## src/rtl/pc_gen_pkg.sv

```systemverilog
// rtl/pc_gen_pkg.sv - shared defaults and next-pc source encoding for pc_gen
//
// Contents:
//   XLEN_DEFAULT, INSTR_BYTES_DEFAULT, RAS_DEPTH_DEFAULT - parameter defaults
//   next_src_e - which request selected the next fetch address
package pc_gen_pkg;

    localparam int unsigned XLEN_DEFAULT        = 32;
    localparam int unsigned INSTR_BYTES_DEFAULT = 4;
    localparam int unsigned RAS_DEPTH_DEFAULT   = 4;

    typedef enum logic [2:0] {
        SRC_SEQ,
        SRC_BRANCH,
        SRC_JUMP,
        SRC_CALL,
        SRC_RET,
        SRC_REDIRECT
    } next_src_e;

endpackage

```

## src/rtl/pc_ras.sv

```systemverilog
// rtl/pc_ras.sv - circular return-address stack used by pc_gen
//
// Only built when PC_GEN_RAS_EN is defined.
// Ports:
//   clk, rst        - clock, asynchronous active-high reset (clears occupancy only)
//   push, push_data - write a return address; a full stack overwrites its oldest entry
//   pop             - discard the top entry (ignored when empty)
//   top             - most recently pushed live entry
//   empty           - no live entries
`ifdef PC_GEN_RAS_EN
module pc_ras
    import pc_gen_pkg::*;
#(
    parameter int unsigned XLEN  = XLEN_DEFAULT,
    parameter int unsigned DEPTH = RAS_DEPTH_DEFAULT
) (
    input  logic            clk,
    input  logic            rst,
    input  logic            push,
    input  logic            pop,
    input  logic [XLEN-1:0] push_data,
    output logic [XLEN-1:0] top,
    output logic            empty
);

    localparam int unsigned PTR_W = $clog2(DEPTH);
    localparam int unsigned CNT_W = $clog2(DEPTH + 1);

    logic [XLEN-1:0]  mem [DEPTH];
    // ptr is the next write slot; when full it also points at the oldest
    // entry, so a push there naturally overwrites the oldest address.
    logic [PTR_W-1:0] ptr;
    logic [CNT_W-1:0] count;

    always_ff @(posedge clk or posedge rst) begin
        if (rst) begin
            ptr   <= '0;
            count <= '0;
        end else if (push) begin
            ptr <= ptr + PTR_W'(1);
            if (count != CNT_W'(DEPTH)) begin
                count <= count + CNT_W'(1);
            end
        end else if (pop && (count != '0)) begin
            ptr   <= ptr - PTR_W'(1);
            count <= count - CNT_W'(1);
        end
    end

    // Contents survive reset; only occupancy decides what is live.
    always_ff @(posedge clk) begin
        if (push) begin
            mem[ptr] <= push_data;
        end
    end

    assign top   = mem[ptr - PTR_W'(1)];
    assign empty = (count == '0);

endmodule
`endif

```

## src/rtl/pc_gen.sv

```systemverilog
// rtl/pc_gen.sv - fetch program-counter generator with optional return-address stack
//
// Optional feature macro: PC_GEN_RAS_EN (builds the return-address stack;
// without it call/ret behave as jumps to jump_target).
// Ports:
//   clk, rst                     - clock, asynchronous active-high reset
//   hold, fetch_ready            - stall / memory accept; pc advances when both allow
//   redirect, redirect_pc        - highest-priority redirect, honoured every edge
//   branch_taken, branch_offset  - pc-relative branch (signed offset, wraps)
//   jump, call, ret, jump_target - absolute jump, call (push), return (pop)
//   pc, pc_valid                 - fetch request
//   misaligned                   - pc not a multiple of INSTR_BYTES
//   ras_empty, ras_miss          - stack empty / one-cycle pulse on ret with empty stack
module pc_gen
    import pc_gen_pkg::*;
#(
    parameter int unsigned     XLEN         = XLEN_DEFAULT,
    parameter logic [XLEN-1:0] RESET_VECTOR = '0,
    parameter int unsigned     INSTR_BYTES  = INSTR_BYTES_DEFAULT,
    parameter int unsigned     RAS_DEPTH    = RAS_DEPTH_DEFAULT
) (
    input  logic            clk,
    input  logic            rst,
    input  logic            hold,
    input  logic            fetch_ready,
    input  logic            redirect,
    input  logic [XLEN-1:0] redirect_pc,
    input  logic            branch_taken,
    input  logic [XLEN-1:0] branch_offset,
    input  logic            jump,
    input  logic            call,
    input  logic            ret,
    input  logic [XLEN-1:0] jump_target,
    output logic [XLEN-1:0] pc,
    output logic            pc_valid,
    output logic            misaligned,
    output logic            ras_empty,
    output logic            ras_miss
);

    logic            advance;
    next_src_e       src;
    logic [XLEN-1:0] seq_pc;
    logic [XLEN-1:0] next_pc;
    logic [XLEN-1:0] ras_top;
    logic            ras_empty_int;
    logic            ret_miss;

    assign advance = pc_valid & fetch_ready & ~hold;
    assign seq_pc  = pc + XLEN'(INSTR_BYTES);

    always_comb begin
        src = SRC_SEQ;
        if (redirect) begin
            src = SRC_REDIRECT;
        end else if (branch_taken) begin
            src = SRC_BRANCH;
`ifdef PC_GEN_RAS_EN
        end else if (call) begin
            // call wins over a simultaneous ret
            src = SRC_CALL;
        end else if (ret) begin
            src = SRC_RET;
        end else if (jump) begin
            src = SRC_JUMP;
`else
        end else if (call | ret | jump) begin
            src = SRC_JUMP;
`endif
        end
    end

    always_comb begin
        next_pc = seq_pc;
        case (src)
            SRC_REDIRECT: next_pc = redirect_pc;
            SRC_BRANCH:   next_pc = pc + branch_offset;
            SRC_CALL:     next_pc = jump_target;
            SRC_RET:      next_pc = ras_empty_int ? jump_target : ras_top;
            SRC_JUMP:     next_pc = jump_target;
            default:      next_pc = seq_pc;
        endcase
    end

    assign ret_miss = advance & (src == SRC_RET) & ras_empty_int;

`ifdef PC_GEN_RAS_EN
    logic ras_push;
    logic ras_pop;

    assign ras_push = advance & (src == SRC_CALL);
    assign ras_pop  = advance & (src == SRC_RET) & ~ras_empty_int;

    pc_ras #(
        .XLEN  (XLEN),
        .DEPTH (RAS_DEPTH)
    ) u_ras (
        .clk       (clk),
        .rst       (rst),
        .push      (ras_push),
        .pop       (ras_pop),
        .push_data (seq_pc),
        .top       (ras_top),
        .empty     (ras_empty_int)
    );
`else
    logic unused_ras_depth;

    assign ras_top          = '0;
    assign ras_empty_int    = 1'b1;
    assign unused_ras_depth = (RAS_DEPTH > 1);
`endif

    assign ras_empty  = ras_empty_int;
    assign misaligned = (pc % XLEN'(INSTR_BYTES)) != '0;

    always_ff @(posedge clk or posedge rst) begin
        if (rst) begin
            pc       <= RESET_VECTOR;
            pc_valid <= 1'b0;
            ras_miss <= 1'b0;
        end else begin
            ras_miss <= ret_miss;
            if (redirect) begin
                pc       <= redirect_pc;
                pc_valid <= 1'b1;
            end else if (!pc_valid) begin
                // first edge out of reset: start requesting RESET_VECTOR
                pc_valid <= 1'b1;
            end else if (advance) begin
                pc <= next_pc;
            end
        end
    end

endmodule
```

## config.mk

```make
export PLATFORM = asap7
export DESIGN_NAME = pc_gen
export DESIGN_NICKNAME = d
export VERILOG_FILES = /design/src/rtl/pc_gen_pkg.sv /design/src/rtl/pc_ras.sv /design/src/rtl/pc_gen.sv
export SDC_FILE = /design/constraint.sdc
export NUM_CORES = 1
export LEC_CHECK = 0
export BUFFER_PORTS_ARGS = -buffer_cell BUFx2_ASAP7_75t_R
export CORE_MARGIN = 2
export CORE_UTILIZATION = 35
export CORNER = TC
export DETAILED_ROUTE_END_ITERATION = 6
export PLACE_DENSITY = 0.62
export SYNTH_ARGS = -nofsm -noshare
export SYNTH_HDL_FRONTEND = slang
export SYNTH_SLANG_ARGS = --single-unit
```

## constraint.sdc

```tcl
# times in ps, capacitances in fF
create_clock -name clk -period 525 [get_ports clk]
set_input_delay 78.75 -clock clk [delete_from_list [all_inputs] [get_ports clk]]
set_output_delay 78.75 -clock clk [all_outputs]
set_load 2 [all_outputs]
```

## asap7_excerpts/config.mk

```make
# Excerpt of asap7/config.mk
# The design's config.mk overrides what is set with ?=.
export DONT_USE_CELLS          = *x1p*_ASAP7* *xp*_ASAP7*
export DONT_USE_CELLS          += SDF* ICG*
export IO_PLACER_H             ?= M4
export IO_PLACER_V             ?= M5
export PLACE_DENSITY ?= 0.60
export MIN_ROUTING_LAYER       ?= M2
export MIN_CLK_ROUTING_LAYER   ?= M4
export MAX_ROUTING_LAYER       ?= M7
```

## asap7_excerpts/tech.lef

```lef
# Excerpt of asap7/lef/asap7_tech_1x_201209.lef
LAYER M1
  TYPE ROUTING ;
  DIRECTION VERTICAL ;
  PITCH 0.036 ;
  WIDTH 0.018 ;
END M1
LAYER M2
  TYPE ROUTING ;
  DIRECTION HORIZONTAL ;
  WIDTH 0.018 ;
  PITCH 0.045 0.036 ;
END M2
LAYER M3
  TYPE ROUTING ;
  DIRECTION VERTICAL ;
  PITCH 0.036 ;
  WIDTH 0.018 ;
END M3
LAYER M4
  TYPE ROUTING ;
  DIRECTION HORIZONTAL ;
  PITCH 0.048 ;
  WIDTH 0.024 ;
END M4
LAYER M5
  TYPE ROUTING ;
  DIRECTION VERTICAL ;
  PITCH 0.048 ;
  WIDTH 0.024 ;
END M5
LAYER M6
  TYPE ROUTING ;
  DIRECTION HORIZONTAL ;
  PITCH 0.064 ;
  WIDTH 0.032 ;
END M6
LAYER M7
  TYPE ROUTING ;
  DIRECTION VERTICAL ;
  PITCH 0.064 ;
  WIDTH 0.032 ;
  TYPE ROUTING ;
  DIRECTION VERTICAL ;
END M7
# Excerpt of asap7/lef/asap7sc7p5t_28_R_1x_220121a.lef
SITE asap7sc7p5t
  CLASS CORE ;
  SIZE 0.054 BY 0.270 ;
END asap7sc7p5t
```

## asap7_excerpts/setRC.tcl

```tcl
# Excerpt of asap7/setRC.tcl
# kohm/um and fF/um, for estimates until the routed wires are extracted.
set_layer_rc -layer M2 -resistance 4.62311E-02 -capacitance 1.84542E-01
set_layer_rc -layer M3 -resistance 3.63251E-02 -capacitance 1.53955E-01
set_layer_rc -layer M4 -resistance 2.03083E-02 -capacitance 1.89434E-01
set_layer_rc -layer M5 -resistance 1.93005E-02 -capacitance 1.71593E-01
set_layer_rc -layer M6 -resistance 1.18619E-02 -capacitance 1.76146E-01
set_layer_rc -layer M7 -resistance 1.25311E-02 -capacitance 1.47030E-01
set_wire_rc -signal -resistance 3.23151E-02 -capacitance 1.73323E-01
set_wire_rc -clock -resistance 5.13971E-02 -capacitance 1.44549E-01
```

## asap7_excerpts/cells.lib

```liberty
/* An excerpt, not the whole library; the values are those that the flow read. It holds, for a
   selection of cell families, the type with the most total area after synthesis (run 1). It also
   covers part of the worst setup path after synthesis (run 1). Delay tables are given for some arcs
   of that path, cut to the rows and columns near its slews and loads. Where several tables fit an
   arc's edges, the slowest sets its delay; tables that set no delay on this path are left out.
   Further tables are examples, with their first few index points only. Units and nominal
   conditions, the same in each file, are given once. Everything else is left out. */
/* asap7/lib/NLDM/asap7sc7p5t_AO_RVT_TT_nldm_211120.lib.gz */
library (asap7sc7p5t_AO_RVT_TT_nldm_211120) {
  delay_model : table_lookup;
  capacitive_load_unit (1,ff);
  leakage_power_unit : "1pW";
  time_unit : "1ps";
  voltage_unit : "1V";
  input_threshold_pct_fall : 50;
  input_threshold_pct_rise : 50;
  nom_temperature : 25;
  nom_voltage : 0.7;
  output_threshold_pct_fall : 50;
  output_threshold_pct_rise : 50;
  slew_lower_threshold_pct_fall : 10;
  slew_lower_threshold_pct_rise : 10;
  slew_upper_threshold_pct_fall : 90;
  slew_upper_threshold_pct_rise : 90;
  operating_conditions (PVT_0P7V_25C) {
    process : 1;
    temperature : 25;
    voltage : 0.7;
  }
  lu_table_template (delay_template_7x7_x1) {
    variable_1 : input_net_transition;
    variable_2 : total_output_net_capacitance;
  }
  cell (AO221x1_ASAP7_75t_R) {
    area : 0.1458;
    leakage_power () {
      value : 116.07;
    }
    pin (Y) {
      direction : output;
      function : "(A1 * A2) + (B1 * B2) + (C)";
      max_capacitance : 46.08;
    }
    pin (A1) {
      direction : input;
      capacitance : 0.47191;
      rise_capacitance : 0.464921;
      fall_capacitance : 0.47191;
    }
    pin (A2) {
      direction : input;
      capacitance : 0.437606;
      rise_capacitance : 0.435392;
      fall_capacitance : 0.437606;
    }
    pin (B1) {
      direction : input;
      capacitance : 0.517836;
      rise_capacitance : 0.517645;
      fall_capacitance : 0.517836;
    }
    pin (B2) {
      direction : input;
      capacitance : 0.484954;
      rise_capacitance : 0.484954;
      fall_capacitance : 0.479405;
    }
    pin (C) {
      direction : input;
      capacitance : 0.481658;
      rise_capacitance : 0.475252;
      fall_capacitance : 0.481658;
    }
  }
  cell (AOI21x1_ASAP7_75t_R) {
    area : 0.11664;
    pin (Y) {
      direction : output;
      function : "(!A1 * !B) + (!A2 * !B)";
      max_capacitance : 23.04;
      timing () {
        related_pin : "B";
        timing_sense : negative_unate;
        timing_type : combinational;
        when : "(A1 * !A2)";
        cell_rise (delay_template_7x7_x1) {
          index_1 ("10, 20");
          index_2 ("0.36, 0.72");
          values ( \
            "10.3047, 11.7541", \
            "13.0771, 14.8806" \
          );
        }
      }
    }
    pin (A1) {
      direction : input;
      capacitance : 1.11252;
      rise_capacitance : 1.09883;
      fall_capacitance : 1.11252;
    }
    pin (A2) {
      direction : input;
      capacitance : 0.963289;
      rise_capacitance : 0.963289;
      fall_capacitance : 0.962465;
    }
    pin (B) {
      direction : input;
      capacitance : 1.13437;
      rise_capacitance : 1.13437;
      fall_capacitance : 1.1324;
    }
  }
}
/* asap7/lib/NLDM/asap7sc7p5t_INVBUF_RVT_TT_nldm_220122.lib.gz */
library (asap7sc7p5t_INVBUF_RVT_TT_nldm_211120) {
  lu_table_template (delay_template_7x7_x1) {
    variable_1 : input_net_transition;
    variable_2 : total_output_net_capacitance;
  }
  cell (BUFx3_ASAP7_75t_R) {
    area : 0.08748;
    pin (Y) {
      direction : output;
      function : "A";
      max_capacitance : 92.16;
      timing () {
        related_pin : "A";
        timing_sense : positive_unate;
        timing_type : combinational;
        cell_fall (delay_template_7x7_x1) {
          index_1 ("10, 20, 40");
          index_2 ("2.88, 5.76");
          values ( \
            "20.5664, 24.3236", \
            "24.2364, 27.9728", \
            "30.5576, 34.4179" \
          );
        }
      }
    }
    pin (A) {
      direction : input;
      capacitance : 0.62959;
      rise_capacitance : 0.62959;
      fall_capacitance : 0.629566;
    }
  }
}
/* asap7/lib/NLDM/asap7sc7p5t_SEQ_RVT_TT_nldm_220123.lib */
library (asap7sc7p5t_SEQ_RVT_TT_nldm_220123) {
  lu_table_template (delay_template_7x7) {
    variable_1 : input_net_transition;
    variable_2 : total_output_net_capacitance;
  }
  power_lut_template (passive_power_template_7x1) {
    variable_1 : input_transition_time;
  }
  cell (DFFASRHQNx1_ASAP7_75t_R) {
    area : 0.37908;
    leakage_power () {
      value : 288.555;
    }
    pin (QN) {
      direction : output;
      function : "IQN";
      max_capacitance : 46.08;
      timing () {
        related_pin : "CLK";
        timing_sense : non_unate;
        timing_type : rising_edge;
        cell_fall (delay_template_7x7) {
          index_1 ("5, 10, 20");
          index_2 ("2.88, 5.76");
          values ( \
            "67.2161, 80.6453", \
            "68.9454, 82.3745", \
            "72.3062, 85.7377" \
          );
        }
      }
    }
    pin (CLK) {
      direction : input;
      capacitance : 0.462899;
      rise_capacitance : 0.462899;
      fall_capacitance : 0.461096;
      internal_power () {
        when : "(!D * !RESETN * !SETN * !QN)";
        rise_power (passive_power_template_7x1) {
          index_1 ("5, 10, 20");
          values ( \
            "0.267014, 0.264108, 0.259228" \
          );
        }
      }
    }
    pin (D) {
      direction : input;
      capacitance : 0.561679;
      rise_capacitance : 0.561679;
      fall_capacitance : 0.558755;
    }
    pin (RESETN) {
      direction : input;
      capacitance : 0.73979;
      rise_capacitance : 0.73979;
      fall_capacitance : 0.737324;
    }
    pin (SETN) {
      direction : input;
      capacitance : 1.07945;
      rise_capacitance : 1.07724;
      fall_capacitance : 1.07945;
    }
    ff (IQN,IQNN) {
      clear : "!SETN";
      clocked_on : "CLK";
      next_state : "!D";
      preset : "!RESETN";
    }
  }
}
/* asap7/lib/NLDM/asap7sc7p5t_SIMPLE_RVT_TT_nldm_211120.lib.gz */
library (asap7sc7p5t_SIMPLE_RVT_TT_nldm_211120) {
  lu_table_template (delay_template_7x7_x1) {
    variable_1 : input_net_transition;
    variable_2 : total_output_net_capacitance;
  }
  cell (AND2x2_ASAP7_75t_R) {
    area : 0.08748;
    leakage_power () {
      value : 149.786;
    }
    pin (Y) {
      direction : output;
      function : "(A * B)";
      max_capacitance : 92.16;
      timing () {
        related_pin : "B";
        timing_sense : positive_unate;
        timing_type : combinational;
        cell_fall (delay_template_7x7_x1) {
          index_1 ("20, 40, 80");
          index_2 ("1.44, 2.88, 5.76");
          values ( \
            "24.3725, 27.4639, 32.7735", \
            "30.8326, 34.0313, 39.3245", \
            "39.9316, 43.3393, 48.9381" \
          );
        }
      }
    }
    pin (A) {
      direction : input;
      capacitance : 0.483326;
      rise_capacitance : 0.483326;
      fall_capacitance : 0.470103;
    }
    pin (B) {
      direction : input;
      capacitance : 0.526322;
      rise_capacitance : 0.526025;
      fall_capacitance : 0.526322;
    }
  }
  cell (OR3x1_ASAP7_75t_R) {
    area : 0.08748;
    pin (Y) {
      direction : output;
      function : "(A) + (B) + (C)";
      max_capacitance : 46.08;
      timing () {
        related_pin : "B";
        timing_sense : positive_unate;
        timing_type : combinational;
        cell_fall (delay_template_7x7_x1) {
          index_1 ("10, 20, 40");
          index_2 ("0.72, 1.44, 2.88");
          values ( \
            "28.5706, 32.1562, 38.094", \
            "30.9661, 34.5532, 40.4876", \
            "35.4464, 39.0772, 45.0603" \
          );
        }
      }
    }
    pin (A) {
      direction : input;
      capacitance : 0.591509;
      rise_capacitance : 0.591509;
      fall_capacitance : 0.589412;
    }
    pin (B) {
      direction : input;
      capacitance : 0.553062;
      rise_capacitance : 0.541743;
      fall_capacitance : 0.553062;
    }
    pin (C) {
      direction : input;
      capacitance : 0.553348;
      rise_capacitance : 0.540973;
      fall_capacitance : 0.553348;
    }
  }
  cell (XNOR2x2_ASAP7_75t_R) {
    area : 0.16038;
    leakage_power () {
      value : 236.537;
    }
    pin (Y) {
      direction : output;
      function : "(A * B) + (!A * !B)";
      max_capacitance : 92.16;
    }
    pin (A) {
      direction : input;
      capacitance : 0.972655;
      rise_capacitance : 0.968393;
      fall_capacitance : 0.972655;
    }
    pin (B) {
      direction : input;
      capacitance : 0.940348;
      rise_capacitance : 0.940348;
      fall_capacitance : 0.83577;
    }
  }
}
```

Word-level counts from Yosys, hierarchy flattened

Cells that the tools add are included.

Flip-flop bits (word level): 34
Bits in latches: 0
Memory bits (writable): 0
ROM bits: 0
Input bits: 105
Output and inout bits: 36
Logic and storage cells: 28
Memories kept: 0

Add/subtract/negate cells: 2
Multiply operators: 0
Div/mod/pow operators: 0
Magnitude comparators: 0
Eq/ne operators: 5
Shift operators: 0
Multiplexer cells: 7
Bitwise logic cells: 6
Reductions and logical operators: 5

Operator list:

| kind                  | count |
|---|---|
| $mux 32               | 3 |
| $pmux 32 s3           | 1 |
| $add 32x3->32 const B | 1 |
| $add 32x32->32        | 1 |
| $reduce_bool 32->1    | 1 |
| $eq 3x2->1 const B    | 2 |
| $eq 3x3->1 const B    | 2 |
| $mux 2                | 2 |
| $reduce_bool 2->1     | 2 |
| $and 1x1->1           | 3 |
| $eq 3x1->1 const B    | 1 |
| $mux 3                | 1 |
| $reduce_or 3->1       | 1 |
| $or 1x1->1            | 2 |
| $reduce_and 2->1      | 1 |
| $not 1->1             | 1 |

Logic depth before layout (Yosys ltp)

Gate-level depths: netlist (run 1).

Word-level depth: 11
Gate-level depth with buffers: 12
Gate-level depth less buffers: 12

Worst setup path after synthesis (run 1)

No wires, ideal clock.

Kind: register to register
From: register pc[6]
To: register pc[30]
Library setup time: 25.4 ps
Arrival time: 417.8 ps
Required time: 499.6 ps
Slack: 81.8 ps
Cell stages (with the launch flop): 11
Buffers on the path: 1
Clock period less this slack: 443.2 ps
Path through: DFFASRHQNx1 > OR5x1 > OR3x1 > BUFx3 > OR5x1 > OR3x1 > OR2x2 > OR3x1 > AND2x2 > OA211x2 > AOI21x1

Longest elaborated chain between the ends: 5
Elaborated cells between the ends (all ways): 6
Those cells by class: add/sub: 2; mux: 4

RTL lines:

| item                                                   | line                       | text |
|---|---|---|
| start, declared                                        | pc_gen.sv:34               | `output logic [XLEN-1:0] pc,` |
| start signal, assigned                                 | pc_gen.sv:125              | `pc <= redirect_pc;` |
| start signal, assigned                                 | pc_gen.sv:131              | `pc <= next_pc;` |
| $add 32x3->32 / $add 32x32->32 (equally long branches) | pc_gen.sv:50, pc_gen.sv:77 |  |
| $pmux 32 s3 *                                          | pc_gen.sv:75               | `case (src)` |
| $mux 32 *                                              | pc_gen.sv:130              | `end else if (advance) begin` |
| $mux 32 *                                              | pc_gen.sv:127              | `end else if (!pc_valid) begin` |
| $mux 32 *                                              | pc_gen.sv:124              | `if (redirect) begin` |

Mark *: on every way between the ends. The rest lies on a longest branch, timed or not. The select of a mux whose other input is x is not followed.
A chain may end at the register's enable or synchronous reset.

Final worst setup path (run 1)

From: register pc[5]
To: register pc[31]

Same word-level chain as after synthesis.

Cells and area after synthesis (run 1), for the excerpt's cell types

Instances and area:

| cell             | count | total area (um2) |
|---|---|---|
| DFFASRHQNx1      | 33    | 12.510 |
| XNOR2x2          | 52    | 8.340 |
| AO221x1          | 38    | 5.540 |
| AND2x2           | 54    | 4.724 |
| AOI21x1          | 22    | 2.566 |
| OR3x1            | 26    | 2.274 |
| BUFx3            | 1     | 0.087 |
| other types (31) | 413   | 41.407 |
| all cells        | 639   | 77.449 |

Worst setup path after synthesis (run 1), arc by arc

No wires, ideal clock.

Kind: register to register
Launch clock arrival: 0.0 ps

Arc by arc:

| cell        | pins      | edge in and out | input transition (ps) | load capacitance (fF) | arc delay (ps) |
|---|---|---|---|---|---|
| DFFASRHQNx1 | CLK to QN | rise to fall    | 0.0                   | 3.69                  | 69.3 |
| OR5x1       | E to Y    | fall to fall    | 43.3                  | 2.56                  | 62.2 |
| OR3x1       | C to Y    | fall to fall    | 29.5                  | 0.63                  | 32.5 |
| BUFx3       | A to Y    | fall to fall    | 12.1                  | 5.60                  | 24.9 |
| OR5x1       | C to Y    | fall to fall    | 17.2                  | 2.99                  | 57.8 |
| OR3x1       | B to Y    | fall to fall    | 32.4                  | 1.60                  | 38.0 |
| OR2x2       | B to Y    | fall to fall    | 18.6                  | 1.91                  | 28.0 |
| OR3x1       | C to Y    | fall to fall    | 13.5                  | 2.48                  | 37.7 |
| AND2x2      | B to Y    | fall to fall    | 23.9                  | 0.52                  | 23.6 |
| OA211x2     | A2 to Y   | fall to fall    | 7.3                   | 1.13                  | 31.3 |
| AOI21x1     | B to Y    | fall to rise    | 14.5                  | 0.56                  | 12.5 |

Arrival time: 417.8 ps
Required time: 499.6 ps
Slack: 81.8 ps

==> impl_metrics.ini, run 1 <==
[cts]
clkTransAtPathRegs_ps = 25
cts.sinks = 33
clock_path_buffers = 2
cts-root-buf = BUFx4
cts_setup_buffers = 0
cts_buffers = 5
ctsHoldBuffers = 0
worstSkewPairLatency_ps = 58
htreeDepth = 2
cts_tree = done
cts.repair.resized = 0

[setup_path]
critical-path-max-stage-delay_ps = 79
critical_path_buf_inv_count = 0
crit_path_end_kind = register
cp_max_fo = 5
r2r_slack_ps = 76
crit_start = pc[5]$_DFFE_PP0P_
critical_path.endpoint = pc[31]$_DFFE_PP0P_
critPathTopFamily = simple AND/OR/NAND/NOR gates
rr_worst_depth = 9
worstPathCellList = OR5x1 > OR3x1 > OR5x1 > OR3x1 > OR2x2 > OR3x1 > OR4x1 > AO21x1 > OA22x2
rr_startpoint = pc[5]$_DFFE_PP0P_
cp_slowest_cell = DFFASRHQNx1
reg2reg_to = pc[31]$_DFFE_PP0P_
cp_common_cell = OR3x1
arrival_ps = 504
setup.worst_path.start_class = register
cp.required_ps = 581
crit_cells = 9
crit_type = reg2reg

[power]
power_frac_seq = 0.198
clock_power_share = 0.112
cellLeakagePower_nw = 64.0
p_int_mw = 0.326
powerDensity_nw_per_um2 = 6320
power.net_switching_mw = 0.252
peakVddDrop_mv = 1.51
netSwitchingFraction = 0.436
combinationalPowerShare = 0.690

[sta]
setup-tns-final_ps = 0
final.period_utilization = 0.855
fin_crit_ps = 449
final_max_slew_viol_count = 0
setup_viol = 0
tightest_slew_ps = 178
max-slew-margin-rel = 0.445
rsz0062_at_grt = no
hold_viol = 0
clock.fmax_ghz = 2.23
clock_skew_ps = 3.51

[routing]
drcViolationCount = 0
vias = 7070
drt-initial-drc-count = 230
dr.pass1.iters = 4
viasPerCell = 7.85
postRouteAntennaNets = 0
wl_mm = 2.46
wl_per_cell_um = 2.73

[place]
dp_hpwl_mm = 1.98
gp_congestion = 0.579
port-buffer-count = 138
dpl-instance-area_um2 = 90.4

[floorplanning]
dieArea_um2 = 356
core_area_um2 = 216
pin_count = 141
num_rows = 54
fp.dieH_um = 18.9
die_w_um = 18.9
initial_utilization = 0.359

[status]
status = finished, final reports clean

[worst_hold_path]
hp-class = in2async

[synth]
synth_cell_types = 38
synth_area_um2 = 77.4
ys_warn_count = 1
ys_async_sr_fraction = 1.00
ys.flop_type = DFFASRHQNx1
syn_inst = 639
yosys_register_bits = 33
yosysSeqAreaShare = 0.162
synth_area_per_cell_um2 = 0.121

[grt]
grt_max_degree = 34
grt_pass1_wl_mm = 3.60
grt_remaining_overflow = 0
grt_pass1_vias = 6326
globalRouteTotalUtil = 0.0795

[finish]
nNetsFinal = 898
n_antenna_cell = 0
final_design_area_no_fill_um2 = 91.4
syn_to_final_growth_pct = 18.0
layout-drive-gt1-share = 0.496

[run]
maxCapViolCount = 0
[layout make-up]
| class | instances | area [um^2] |
|---|---|---|
| fillers | 1221 | 124 |
| multi-input cells | 516 | 60.0 |
| flip-flops and latches | 33 | 12.5 |
| repair buffers | 146 | 10.8 |
| well taps | 108 | 3.15 |
| inverters | 54 | 2.36 |
| tie cells | 36 | 1.57 |
| clock buffers | 7 | 0.919 |
| clock inverters | 1 | 0.0875 |
[cells by family (layout without fill, tap and decap cells)]
family | count (synthesis) | after routing | synth area share
flip-flops | 33 | 33 | 0.162
XOR/XNOR | 64 | 64 | 0.133
AND/OR/NAND/NOR | 182 | 182 | 0.216
AO/OA/AOI/OAI | 254 | 254 | 0.398
other | 2 | 36 | 0.00113
adder cells (fa/ha/maj) | 16 | 16 | 0.0280
buffers and inverters | 88 | 208 | 0.0627
[metal layers]
| layer | wire (um) | vias up | part of all wire | track usage |
|---|---|---|---|---|
| M7 | 0 | - | 0 | 0 |
| M6 | 0 | 0 | 0 | 0 |
| M5 | 120 | 0 | 0.049 | 0.0258 |
| M4 | 272 | 94 | 0.11 | 0.0310 |
| M3 | 1120 | 453 | 0.45 | 0.152 |
| M2 | 948 | 3887 | 0.39 | 0.179 |
| M1 | - | 2636 | - | - |
[sequential cells by signal, summed over array words and instances (netlist names)]
name,cells
pc,32
pc_valid,1
[cell usage in the layout (no fill, tap or decap), drive strengths merged, types with 8 or more instances in the layout]
cell,Yosys,routed
AOI21,22,22
MAJ,15,15
OR4,8,8
OR2,20,20
DFFASRHQN,33,33
OA211,32,32
XNOR2,52,52
INV,54,55
AO22,13,13
AO221,38,38
OR3,26,26
TIEHI,1,35
OAI21,18,18
AND3,18,18
BUF,34,153
AND4,10,10
OA21,34,34
AO21,56,56
NOR2,14,14
NAND2,23,23
XOR2,12,12
AND2,54,54
[power by group through the flow]
stage                     Clock, mW  Combinational (mW)  Sequential [mW]
final                        0.0649               0.398            0.114
after global routing         0.0696               0.416            0.116
after CTS                    0.0669               0.398            0.114
after detailed placement          0               0.397            0.116
after global placement            0               0.397            0.115
after floorplan                   0               0.339            0.102
[Yosys cell counts, types with 8 or more instances]
cell,n,area share
AND3x1,18,0.020
NOR2x1,14,0.016
BUFx2,33,0.031
AO22x1,13,0.022
OAI21x1,18,0.027
DFFASRHQNx1,33,0.16
INVx1,54,0.030
NAND2x1,23,0.026
OR4x1,8,0.011
AND2x2,54,0.061
OA21x2,34,0.045
AO221x1,38,0.072
AND4x1,10,0.013
XNOR2x2,52,0.11
XOR2x2,12,0.025
OR3x1,26,0.029
OR2x2,20,0.023
MAJx2,15,0.025
AO21x1,56,0.063
AOI21x1,22,0.033
OA211x2,32,0.048
[how the worst min path moves through the flow]
stage	end	slack, ps	cells after the start
2_1_floorplan	pc[19]$_DFFE_PP0P_	75	2
3_3_place_gp	pc[14]$_DFFE_PP0P_	78	1
3_5_place_dp	pc[14]$_DFFE_PP0P_	79	1
4_1_cts	pc[26]$_DFFE_PP0P_	42	2
5_1_grt	pc[12]$_DFFE_PP0P_	43	2
6_report	pc[31]$_DFFE_PP0P_	42	2
[metrics by stage]
| stage | std cells | total power [mW] | utilization | setup WS, ps | hold slack (ps) |
|---|---|---|---|---|---|
| 5_1_grt | 901 | 0.602 | 0.423 | 64.7 | 42.7 |
| 3_5_place_dp | 893 | 0.512 | 0.419 | 79.3 | 79.0 |
| 6_report | 901 | 0.578 | 0.423 | 76.2 | 42.1 |
| 4_1_cts | 901 | 0.579 | 0.423 | 78.2 | 42.4 |
| 2_1_floorplan | 673 | 0.441 | - | 81.8 | 75.2 |
| 3_3_place_gp | 893 | 0.513 | 0.419 | 83.4 | 78.3 |
(Power assumes the default switching activity.)
==> run 2, diff against run 1 <==
- ABC_AREA: not set -> 1
==> run 2 against run 1 <==
Clock power is 15% lower. Wire length increased by 1.9%. Sequential power decreased by 4%. Final area is 12% higher. Sequential share of layout area decreased by 1.5 points. Core utilization is 1.1 points lower. Maximum frequency rose by 18%. Worst setup slack better by 70 ps. First-iteration DRC count is 54% lower. Largest power group unchanged. Critical path depth grew 3. Register-to-register slack better by 70 ps.
==> impl_metrics.ini, run 2 <==
[power]
combinationalPowerShare = 0.705
cellLeakagePower_nw = 68.8
total_power_mw = 0.560
power.net_switching_mw = 0.298
power_frac_seq = 0.196
netSwitchingFraction = 0.532
powerDensity_nw_per_um2 = 5470
peakVddDrop_mv = 1.24
p_int_mw = 0.262
clock_power_share = 0.099

[synth]
yosysSeqAreaShare = 0.141
synth_area_um2 = 88.7
yosys-top-cells-count = AOI21x1, NAND2x1, INVx1
yosys_register_bits = 33
syn_inst = 789
ys_warn_count = 1
synth.largest_area_cell = DFFASRHQNx1
ys_async_sr_fraction = 1.00
synth_area_per_cell_um2 = 0.112
synth_most_common_cell = AOI21x1
ys.flop_type = DFFASRHQNx1
synth_cell_types = 46
synth.area.top_cells = DFFASRHQNx1, AOI21x1, NAND2x1
synth_top_area_share = 0.141

[routing]
vias = 7405
wl_per_cell_um = 2.36
postRouteAntennaNets = 0
dr.pass1.iters = 4
drt-initial-drc-count = 105
viasPerCell = 6.97
drcViolationCount = 0
wl_mm = 2.50

[sta]
tightest_slew_ps = 194
fin_crit_ps = 379
rsz0062_at_grt = no
final_max_slew_viol_count = 0
setup-tns-final_ps = 0
final.period_utilization = 0.723
clock_skew_ps = 4.20
max-slew-margin-rel = 0.392
clock.fmax_ghz = 2.64
setup_viol = 0
layout_setup_ws_ps = 146
hold_viol = 0

[cts]
cts.sinks = 33
clkTransAtPathRegs_ps = 23
cts.repair.resized = 0
clock_path_buffers = 2
ctsHoldBuffers = 0
cts_buffers = 5
cts_setup_buffers = 0
worstSkewPairLatency_ps = 59
cts-root-buf = BUFx4
cts_tree = done
htreeDepth = 2

[setup_path]
rr_worst_depth = 12
cp_max_fo = 4
crit_path_end_kind = register
r2r_slack_ps = 146
cp.required_ps = 568
rr_startpoint = pc[0]$_DFFE_PP0P_
reg2reg_to = pc[14]$_DFFE_PP0P_
crit_type = reg2reg
setup.worst_path.start_class = register
arrival_ps = 422

[floorplanning]
core_area_um2 = 248
dieArea_um2 = 397
initial_utilization = 0.358
num_rows = 58
fp.dieH_um = 19.9
pin_count = 141
die_w_um = 19.9

[finish]
seq_area_um2 = 12.5
nNetsFinal = 1051
fillers = 1397
n_antenna_cell = 0
largest_register_ffs = 32
largestRegisters = pc (32), pc_valid (1)
layout-drive-gt1-share = 0.321
multiInputGateArea_um2 = 67.6
regMostFlops = pc
final_cell_mix = BUFx2, AOI21x1, NAND2x1
syn_to_final_growth_pct = 15.3
final_common_cell = BUFx2

[worst_hold_path]
min-delay-start = jump_target[0]
hp-class = in2reg
whs_path_depth = 3
hold_end = pc[0]$_DFFE_PP0P_

[grt]
grt_pass1_wl_mm = 3.76
grt_max_degree = 34
globalRouteTotalUtil = 0.0758
grt_pass1_vias = 6904
grt_remaining_overflow = 0

[place]
port-buffer-count = 138
dp_hpwl_mm = 2.14
post-place-ws_ps = 136
gp_congestion = 0.589

[run]
maxCapViolCount = 0

[status]
status = finished, final reports clean
## run 2: cell types whose count changed after synthesis, moves of 16 or more
| cell | delta |
|---|---|
| INVx2 | +19 |
| AOI21x1 | +79 |
| AND2x2 | -32 |
| OAI21x1 | +53 |
| INVx1 | +39 |
| BUFx2 | -16 |
| NAND2x1 | +73 |
| XNOR2x2 | -36 |
| XOR2x2 | +19 |
| AO21x1 | -31 |
| OA211x2 | -32 |
| NOR2x1 | +66 |
| OR2x2 | -16 |
## run 2: logic make-up after synthesis
logic type,synth area share
compound gates,0.356
xor+xnor,0.0929
fa+ha+maj,0.00230
buf+inv,0.0959
flops,0.141
other cells,0.000987
simple gates,0.311
## run 2: worst max path at each step
stage	slack, ps	startpoint	end	cells after the start
floorplan	172	pc[0]$_DFFE_PP0P_	pc[14]$_DFFE_PP0P_	12
CTS	146	pc[0]$_DFFE_PP0P_	pc[20]$_DFFE_PP0P_	12
finish	146	pc[0]$_DFFE_PP0P_	pc[14]$_DFFE_PP0P_	12
global route	128	pc[0]$_DFFE_PP0P_	pc[14]$_DFFE_PP0P_	12
global placement	142	branch_offset[0]	pc[20]$_DFFE_PP0P_	12
detailed placement	136	branch_offset[0]	pc[20]$_DFFE_PP0P_	12
## run 2: stage by stage
| stage | hold slack, ps | utilization | instance area (um^2) | cells |
|---|---|---|---|---|
| 2_1_floorplan | 65.5 | - | 90.2 | 823 |
| 3_3_place_gp | 70.2 | 0.409 | 101 | 1054 |
| 3_5_place_dp | 70.1 | 0.409 | 101 | 1054 |
| 4_1_cts | 38.3 | 0.413 | 102 | 1062 |
| 5_1_grt | 38.0 | 0.413 | 102 | 1062 |
| 6_report | 39.1 | 0.413 | 102 | 1062 |
## run 2: layer usage
metal	GRT usage	wire [um]	vias to the layer above
M7	0	0	-
M5	0.0274	145	0
M6	0	0	0
M3	0.150	1170	425
M1	-	-	2897
M4	0.0231	233	100
M2	0.169	950	3983
## run 2: worst max-delay path: stages (launching register included)
cell	delay, ps
DFFASRHQNx1	77
INVx2	18
NAND2x1	22
INVx1	16
FAx1	33
NOR2x1	27
OAI21x1	29
OAI21x1	33
NAND2x2	26
NAND2x2	17
AOI21x1	14
OA21x2	27
OA21x2	21
## run 2: power by group through the flow
stage | clock network, mW | logic [mW] | registers [mW]
3_5_place_dp | 0 | 0.396 | 0.112
5_1_grt | 0.0583 | 0.416 | 0.111
2_1_floorplan | 0 | 0.349 | 0.0984
3_3_place_gp | 0 | 0.395 | 0.112
6_report | 0.0553 | 0.395 | 0.110
4_1_cts | 0.0557 | 0.397 | 0.110
## run 2: cell type report
type	count	area share
clock buffer	7	0.00742
clock inverter	1	0.000713
inverter	116	0.0542
multi-input combinational	607	0.661
sequential	33	0.122
tap	116	0.0331
tie	36	0.0154
timing repair buffer	146	0.106
==> run 3, diff against run 2 <==
- PLACE_DENSITY: 0.62 -> 0.63
- clock period: 525 -> 330 ps (I/O delays scaled with it)
==> run 3 against run 2 <==
Clock power rose by 61%. Global-route usage is 0.14 points higher. Final cell count grew 6.0%. Die area unchanged. Critical path depth stayed put. Sequential share of layout area is 0.71 points lower. Register-to-register slack worse by 140 ps. Sequential power up 41%. Worst hold slack worse by 29 ps. Non-clock buffer count is 64 higher. Final area is 6.1% higher. Largest cell class unchanged. Largest power group unchanged. Highest routed layer unchanged.
==> impl_metrics.ini, run 3 (synthesized netlist as in run 2, its figures left out) <==
[setup_path]
cp_common_cell = NAND2x2
critical-path-max-stage-delay_ps = 65
crit_start = pc[0]$_DFFE_PP0P_
crit_path_end_kind = register
cp_max_fo = 4
crit_type = reg2reg
rr_startpoint = pc[0]$_DFFE_PP0P_
cp_slowest_cell = DFFASRHQNx1
cp.required_ps = 373
setup.worst_path.start_class = register
arrival_ps = 372
worstPathCellList = INVx2 > NAND2x2 > INVx2 > FAx1 > NOR2x1 > OAI21x1 > OAI21x1 > NAND2x2 > NAND2x2 > AOI21x1 > OA21x2 > OA21x2

[routing]
viasPerCell = 6.91
wl_per_cell_um = 2.27
wl_mm = 2.56
m2Wirelength_um = 980
wl_m3_mm = 1.21
drt-initial-drc-count = 181
drcViolationCount = 0
vias = 7781
wl_m4_um = 227
dr.pass1.iters = 4
postRouteAntennaNets = 0

[cts]
clkTransAtPathRegs_ps = 23
cts.sinks = 33
htreeDepth = 2
clock_path_buffers = 2
worstSkewPairLatency_ps = 58
cts_tree = done
ctsHoldBuffers = 0
cts_buffers = 5
cts-root-buf = BUFx4

[power]
peakVddDrop_mv = 2.47
cellLeakagePower_nw = 76.8
powerDensity_nw_per_um2 = 8840
total_power_mw = 0.959

[finish]
regMostFlops = pc
layout-drive-gt1-share = 0.371
n_antenna_cell = 0
largest_register_ffs = 32
final_common_cell = BUFx2
nNetsFinal = 1115
syn_to_final_growth_pct = 22.4
fin_util = 0.438
final_cells = 1126
largestRegisters = pc (32), pc_valid (1)
final_cell_mix = BUFx2, AOI21x1, NAND2x1

[status]
status = finished, final reports clean

[place]
dp_cells = 1103
port-buffer-count = 138
gp_congestion = 0.589
dp_hpwl_mm = 2.18

[grt]
grt_max_degree = 20
grt_remaining_overflow = 0
grt_pass1_wl_mm = 3.84
globalRouteTotalUtil = 0.0772
grt_pass1_vias = 7022

[sta]
rsz0062_at_grt = yes
clock_skew_ps = 3.18
final.period_utilization = 0.998
setup_viol = 0
max-slew-margin-rel = 0.499
clock.fmax_ghz = 3.04
final_max_slew_viol_count = 0
timing.hold.ws_ps = 10.0
fin_crit_ps = 329
hold_viol = 0
tightest_slew_ps = 160

[floorplanning]
num_rows = 58
dieArea_um2 = 397
core_area_um2 = 248
die_w_um = 19.9
pin_count = 141
initial_utilization = 0.358
fp.dieH_um = 19.9

[worst_hold_path]
min-delay-start = jump_target[0]
hp-class = in2reg

[run]
maxCapViolCount = 0
==> run 3: cell count changes in the layout (fill, tap and decap cells not counted), moves of 2 or more <==
| cell | before | now |
|---|---|---|
| BUFx3 | 7 | 67 |
| BUFx6f | 1 | 5 |
| NAND2x1 | 96 | 92 |
| NAND2x2 | 13 | 17 |
| INVx1 | 93 | 91 |
| INVx2 | 19 | 21 |
==> run 3: final cells by class <==
cell class              instances  area, um^2
well taps                     116        3.38
multi-input cells             607        68.0
inverters                     116        5.57
tie cells                      36        1.57
repair buffers                210        16.7
fillers                      1408         139
clock inverters                 1      0.0729
flip-flops and latches         33        12.5
clock buffers                   7       0.758
==> run 3: worst max-delay path, delay by kind of cell (launching register included) <==
kind | cells | cell delay, ps
AO/OA/AOI/OAI | 5 | 114
adder cells (fa/ha/maj) | 1 | 30
buffers and inverters | 2 | 25
flip-flops | 1 | 65
AND/OR/NAND/NOR | 4 | 78
==> run 3: repair_timing <==
| item | in CTS | in global routing |
|---|---|---|
| gates cloned | 0 | 0 |
| pin swaps | 10 | 17 |
| endpoints found under the setup margin | 11 | 21 |
| gates resized for setup | 0 | 6 |
| setup buffers | 3 | 12 |
==> run 3: worst paths after layout <==
check                                     endpoint  slack [ps]  cells after the start
worst max-delay path            pc[14]$_DFFE_PP0P_         0.7                     12
worst min-delay path             pc[0]$_DFFE_PP0P_          10                      3
worst max register to register  pc[14]$_DFFE_PP0P_         0.7                     12
worst min register to register   pc[5]$_DFFE_PP0P_          73                      1
max in group asynchronous       pc[12]$_DFFE_PP0P_         223                      3
min in group asynchronous       pc_valid$_DFF_PP0_          23                      2
==> run 3: power by group <==
group / total, mW / internal [mW] / switching (mW)
registers: 0.155 / 0.130 / 0.0249
clock network: 0.0891 / 0.0417 / 0.0474
logic: 0.714 / 0.294 / 0.420
total: 0.959 / 0.466 / 0.492
==> run 3: stage by stage <==
stage	instance area (um^2)	TNS (ps)	setup WS, ps
after floorplan	90.2	-110	-18.8
after global placement	106	-23.9	-10.7
after detailed placement	106	-53.1	-14.3
after CTS	107	-16.3	-6.93
after global routing	109	-124	-16.6
final	109	0	0.730
==> run 3: metal layers <==
metal	vias to the layer above	GRT usage	part of all wire
M7	-	0	0
M2	4240	0.172	0.38
M1	3023	-	-
M4	92	0.0230	0.089
M6	0	0	0
M3	426	0.156	0.47
M5	0	0.0243	0.054
